### src/rtl/vending_machine.sv
// Single-product vending controller: price 3 units, accepts 1- and 2-unit coins.
// Latency: the coin completing the price is sampled at edge N; x/y pulse for one cycle from edge N.
// Backpressure: none; one decoded coin per clock is always accepted, and outputs are one-cycle pulses.
//
// Ports:
//   clk    - system clock, all state changes on rising edge
//   rst_n  - synchronous reset, ACTIVE-HIGH despite the suffix (1 at a rising edge clears)
//   i      - coin-present bit of coin code {i,j}
//   j      - coin-value bit of coin code {i,j} (1 = 2-unit coin)
//   x      - dispense pulse, registered
//   y      - change pulse (1 unit), registered, coincident with x
//
// Configuration macro: VENDING_MACHINE_CHANGE_EN
//   defined     : a 4-unit overpay pulses y together with x
//   not defined : y tied to 0; the overpay still vends and the excess unit is forfeited
module vending_machine (
  input  logic clk,
  input  logic rst_n,
  input  logic i,
  input  logic j,
  output logic x,
  output logic y
);

  // Credit held so far; encoding 3 is never entered but is recovered to S0.
  typedef enum logic [1:0] {
    S0     = 2'd0,
    S1     = 2'd1,
    S2     = 2'd2,
    S3_BAD = 2'd3
  } state_t;

  // Name is fixed: benches probe it hierarchically.
  state_t state;
  state_t w_state_nxt;

  logic w_coin_vld;   // 10 or 11; code 01 is treated as no coin
  logic w_coin_two;   // 11: 2-unit coin
  logic w_x_nxt;
  logic w_y_nxt;
  logic r_x;

  assign w_coin_vld = i;
  assign w_coin_two = i & j;

  always_comb begin
    w_state_nxt = state;
    w_x_nxt     = 1'b0;
    w_y_nxt     = 1'b0;
    case (state)
      S0: begin
        if (w_coin_vld) begin
          w_state_nxt = w_coin_two ? S2 : S1;
        end
      end
      S1: begin
        if (w_coin_vld) begin
          if (w_coin_two) begin
            w_state_nxt = S0;
            w_x_nxt     = 1'b1;
          end else begin
            w_state_nxt = S2;
          end
        end
      end
      S2: begin
        // Either coin reaches the price; a 2-unit coin overpays by one.
        if (w_coin_vld) begin
          w_state_nxt = S0;
          w_x_nxt     = 1'b1;
          w_y_nxt     = w_coin_two;
        end
      end
      default: begin
        // Unused encoding: drop back to empty credit without any pulse.
        w_state_nxt = S0;
      end
    endcase
  end

  always_ff @(posedge clk) begin
    if (rst_n) begin
      state <= S0;
      r_x   <= 1'b0;
    end else begin
      state <= w_state_nxt;
      r_x   <= w_x_nxt;
    end
  end

  assign x = r_x;

`ifdef VENDING_MACHINE_CHANGE_EN
  logic r_y;

  always_ff @(posedge clk) begin
    if (rst_n) begin
      r_y <= 1'b0;
    end else begin
      r_y <= w_y_nxt;
    end
  end

  assign y = r_y;
`else
  // Change path removed; the overpay request is intentionally dropped.
  logic w_y_unused;
  assign w_y_unused = w_y_nxt;
  assign y          = 1'b0;
`endif

endmodule

### config.mk
export PLATFORM = asap7
export DESIGN_NAME = vending_machine
export DESIGN_NICKNAME = d
export VERILOG_FILES = /design/src/rtl/vending_machine.sv
export SDC_FILE = /design/constraint.sdc
export NUM_CORES = 1
export LEC_CHECK = 0
export BUFFER_PORTS_ARGS = -buffer_cell BUFx2_ASAP7_75t_R
export CORE_AREA = 2.5 2.5 6.6 6.8
export CORNER = BC
export CTS_BUF_LIST = BUFx4_ASAP7_75t_R BUFx8_ASAP7_75t_R
export CTS_CLUSTER_DIAMETER = 40
export CTS_CLUSTER_SIZE = 20
export DETAILED_ROUTE_END_ITERATION = 8
export DIE_AREA = 0 0 9.1 9.3
export PLACE_DENSITY = 0.34
export RECOVER_POWER = 100
export SLEW_MARGIN = 10
export SYNTH_ARGS = -nofsm -noshare
export SYNTH_HDL_FRONTEND = slang
export SYNTH_SLANG_ARGS = --single-unit
### constraint.sdc
# times in ps, capacitances in fF
create_clock -name clk -period 140 [get_ports clk]
set_input_delay 14 -clock clk [delete_from_list [all_inputs] [get_ports clk]]
set_output_delay 14 -clock clk [all_outputs]
set_load 2 [all_outputs]
==> impl_metrics.toml <==
[clocking]
cts_resized = 0
cts_root_buf = "BUFx4"
post-cts-setup-buffers = 0
cts_hold_buf = 0
cts_inserted_buffers = 3
cts_tree = "done"
htreeDepth = 1
path_clk_slew_ps = 7
clk_latency_ps = 33
clockBufferDepth = 2
cts.sinks = 3

[drt]
vias_per_cell = 3.21
drt-total-wl_um = 48
ant_nets = 0
num_vias = 183
drc_errors = 0
drt-m2-wl_um = 21
first_pass_iters = 1
wl_m4_um = 10
wl_per_cell_um = 0.842
wl_m3_um = 13
drt_iter0_drc = 0

[placement]
placed_cells = 53
io_buffers = 4
gp_congestion = 0.433
hpwlAfterDp_um = 42

[sta]
grt_setup_unrepaired = "false"
max_freq_mhz = 8850
post-route-period-util = 0.807
setup_viol = 0
slew_headroom = 0.872
tightest_slew_ps = 40.9
layout_min_cycle_time_ps = 113
skew_ps = 0.458
finalHoldViolations = 0
setup_tns_ps = 0
slew_violations = 0

[run]
maxCapViolations = 0

[power]
p_per_area_mw_per_mm2 = 36100
p_leak_nw = 1.84
pwr-share-comb = 0.103
switching_power_mw = 0.0251
power_mw = 0.135
seqPwrFrac = 0.278
p_int_mw = 0.110
p_clk_frac = 0.619
switching_share = 0.186
ir_drop_uv = 7890

[die]
die_height_um = 9.30
dieWidth_um = 9.10
initial_utilization = 0.138
ios = 6
die_area_um2 = 84.6
coreArea_um2 = 16.4
row_count = 15

[logic_synthesis]
seq_area_frac_synth = 0.387
syn_inst = 20
avgSynthCellArea_um2 = 0.113
syn_nets = 24
netlist_area_um2 = 2.26
ys_seq_elements = 3
yosys.cell_types.count = 12
ys_warn_count = 1

[finish]
stdcell_count = 57
final_cell_mix = "INVx1, BUFx4, BUFx2"
final_nets = 32
area_growth_pct = 65.8
utilization = 0.228
antennaDiodeCount = 0
fillers = 82
drive_gt1_frac = 0.481

[grt]
grtUsagem3 = 0.00679
grt.busiest_layer = "M2"
grt_start_max_net_pins = 7
grt_pass1_wl_um = 69
grt_usage = 0.00756
gr-usage-m2 = 0.0149
first_global_vias = 170
gr-usage-m4 = 0.00794
overflow = 0

[critical_path]
critPathMaxFanout = 6
worst-setup-path-type = "flop to flop"
reg2reg_depth = 3
startpoint = "state[1]"
r2r_start = "state[1]"
cp.required_ps = 164
critPathCapture = "state[1]"
worst_setup_path_start_kind = "flop"
arrival_ps = 137
critPathCaptureType = "flop"
rr_endpoint = "state[1]"
rrSetupSlack_ps = 27

[run_status]
status = "completed"

[worst_hold_path]
hold_path_class = "primary input to flop"
## power groups by stage
stage	Clock (mW)	Sequential, mW	Combinational, mW
finish	0.0837	0.0376	0.0139
global route	0.0870	0.0376	0.0146
CTS	0.0843	0.0378	0.0140
detailed placement	0	0.0385	0.0139
global placement	0	0.0384	0.0137
floorplan	0	0.0381	0.0104
## worst max-delay path, cell delays in order, from the launching register on
cell and delay [ps]:
DFFHQNx1 50, AND3x1 23, OA21x2 15, OA21x2 14
## worst min path at each step
stage	start	endpoint	slack [ps]	cells after the start
floorplan	i	state[0]	21	2
global placement	rst_n	state[1]	35	3
detailed placement	rst_n	state[1]	35	3
CTS	rst_n	state[1]	0.8	3
global route	rst_n	state[1]	1	3
finish	rst_n	state[1]	0.6	3
## layout make-up
class | instances | area [µm²] | area share
inverters | 4 | 0.175 | 0.0467
well taps | 30 | 0.875 | 0.233
clock buffers | 4 | 0.408 | 0.109
multi-input cells | 11 | 1.08 | 0.288
flip-flops and latches | 3 | 0.875 | 0.233
repair buffers | 4 | 0.292 | 0.0778
tie cells | 1 | 0.0437 | 0.0117
## per-layer routing
metal	share of wire	vias to the layer above
M6	0	0
M1	-	77
M7	0	-
M5	0.042	0
M3	0.27	8
M2	0.44	95
M4	0.21	3
## cell usage after synthesis, drive strengths merged
cell,instances,share of area
AND3,2,0.077
AND4,2,0.10
AO21,1,0.039
BUF,1,0.032
DFFHQN,3,0.39
INV,4,0.084
NAND2,1,0.039
NOR2,2,0.077
OA21,2,0.090
OA211,1,0.052
TIELO,1,0.019
## registers in the layout, indices dropped and copies added (netlist names)
name,count
state,2
x,1
## metrics by stage
step                cell area, µm²  setup WS (ps)  hold slack (ps)
floorplan                     2.26           26.7             20.7
global placement              3.35           23.4             34.9
detailed placement            3.35           22.8             35.3
CTS                           3.76           27.2            0.843
global route                  3.75           25.9             1.27
finish                        3.75           27.0            0.593
## kinds of logic after synthesis
group | count (synthesis) | share of synthesized area
AOI/OAI and AO/OA | 4 | 0.181
buffers and inverters | 5 | 0.116
DFF | 3 | 0.387
and+or+nand+nor | 7 | 0.297
other | 1 | 0.0194
Power figures use the tool's default switching activity.
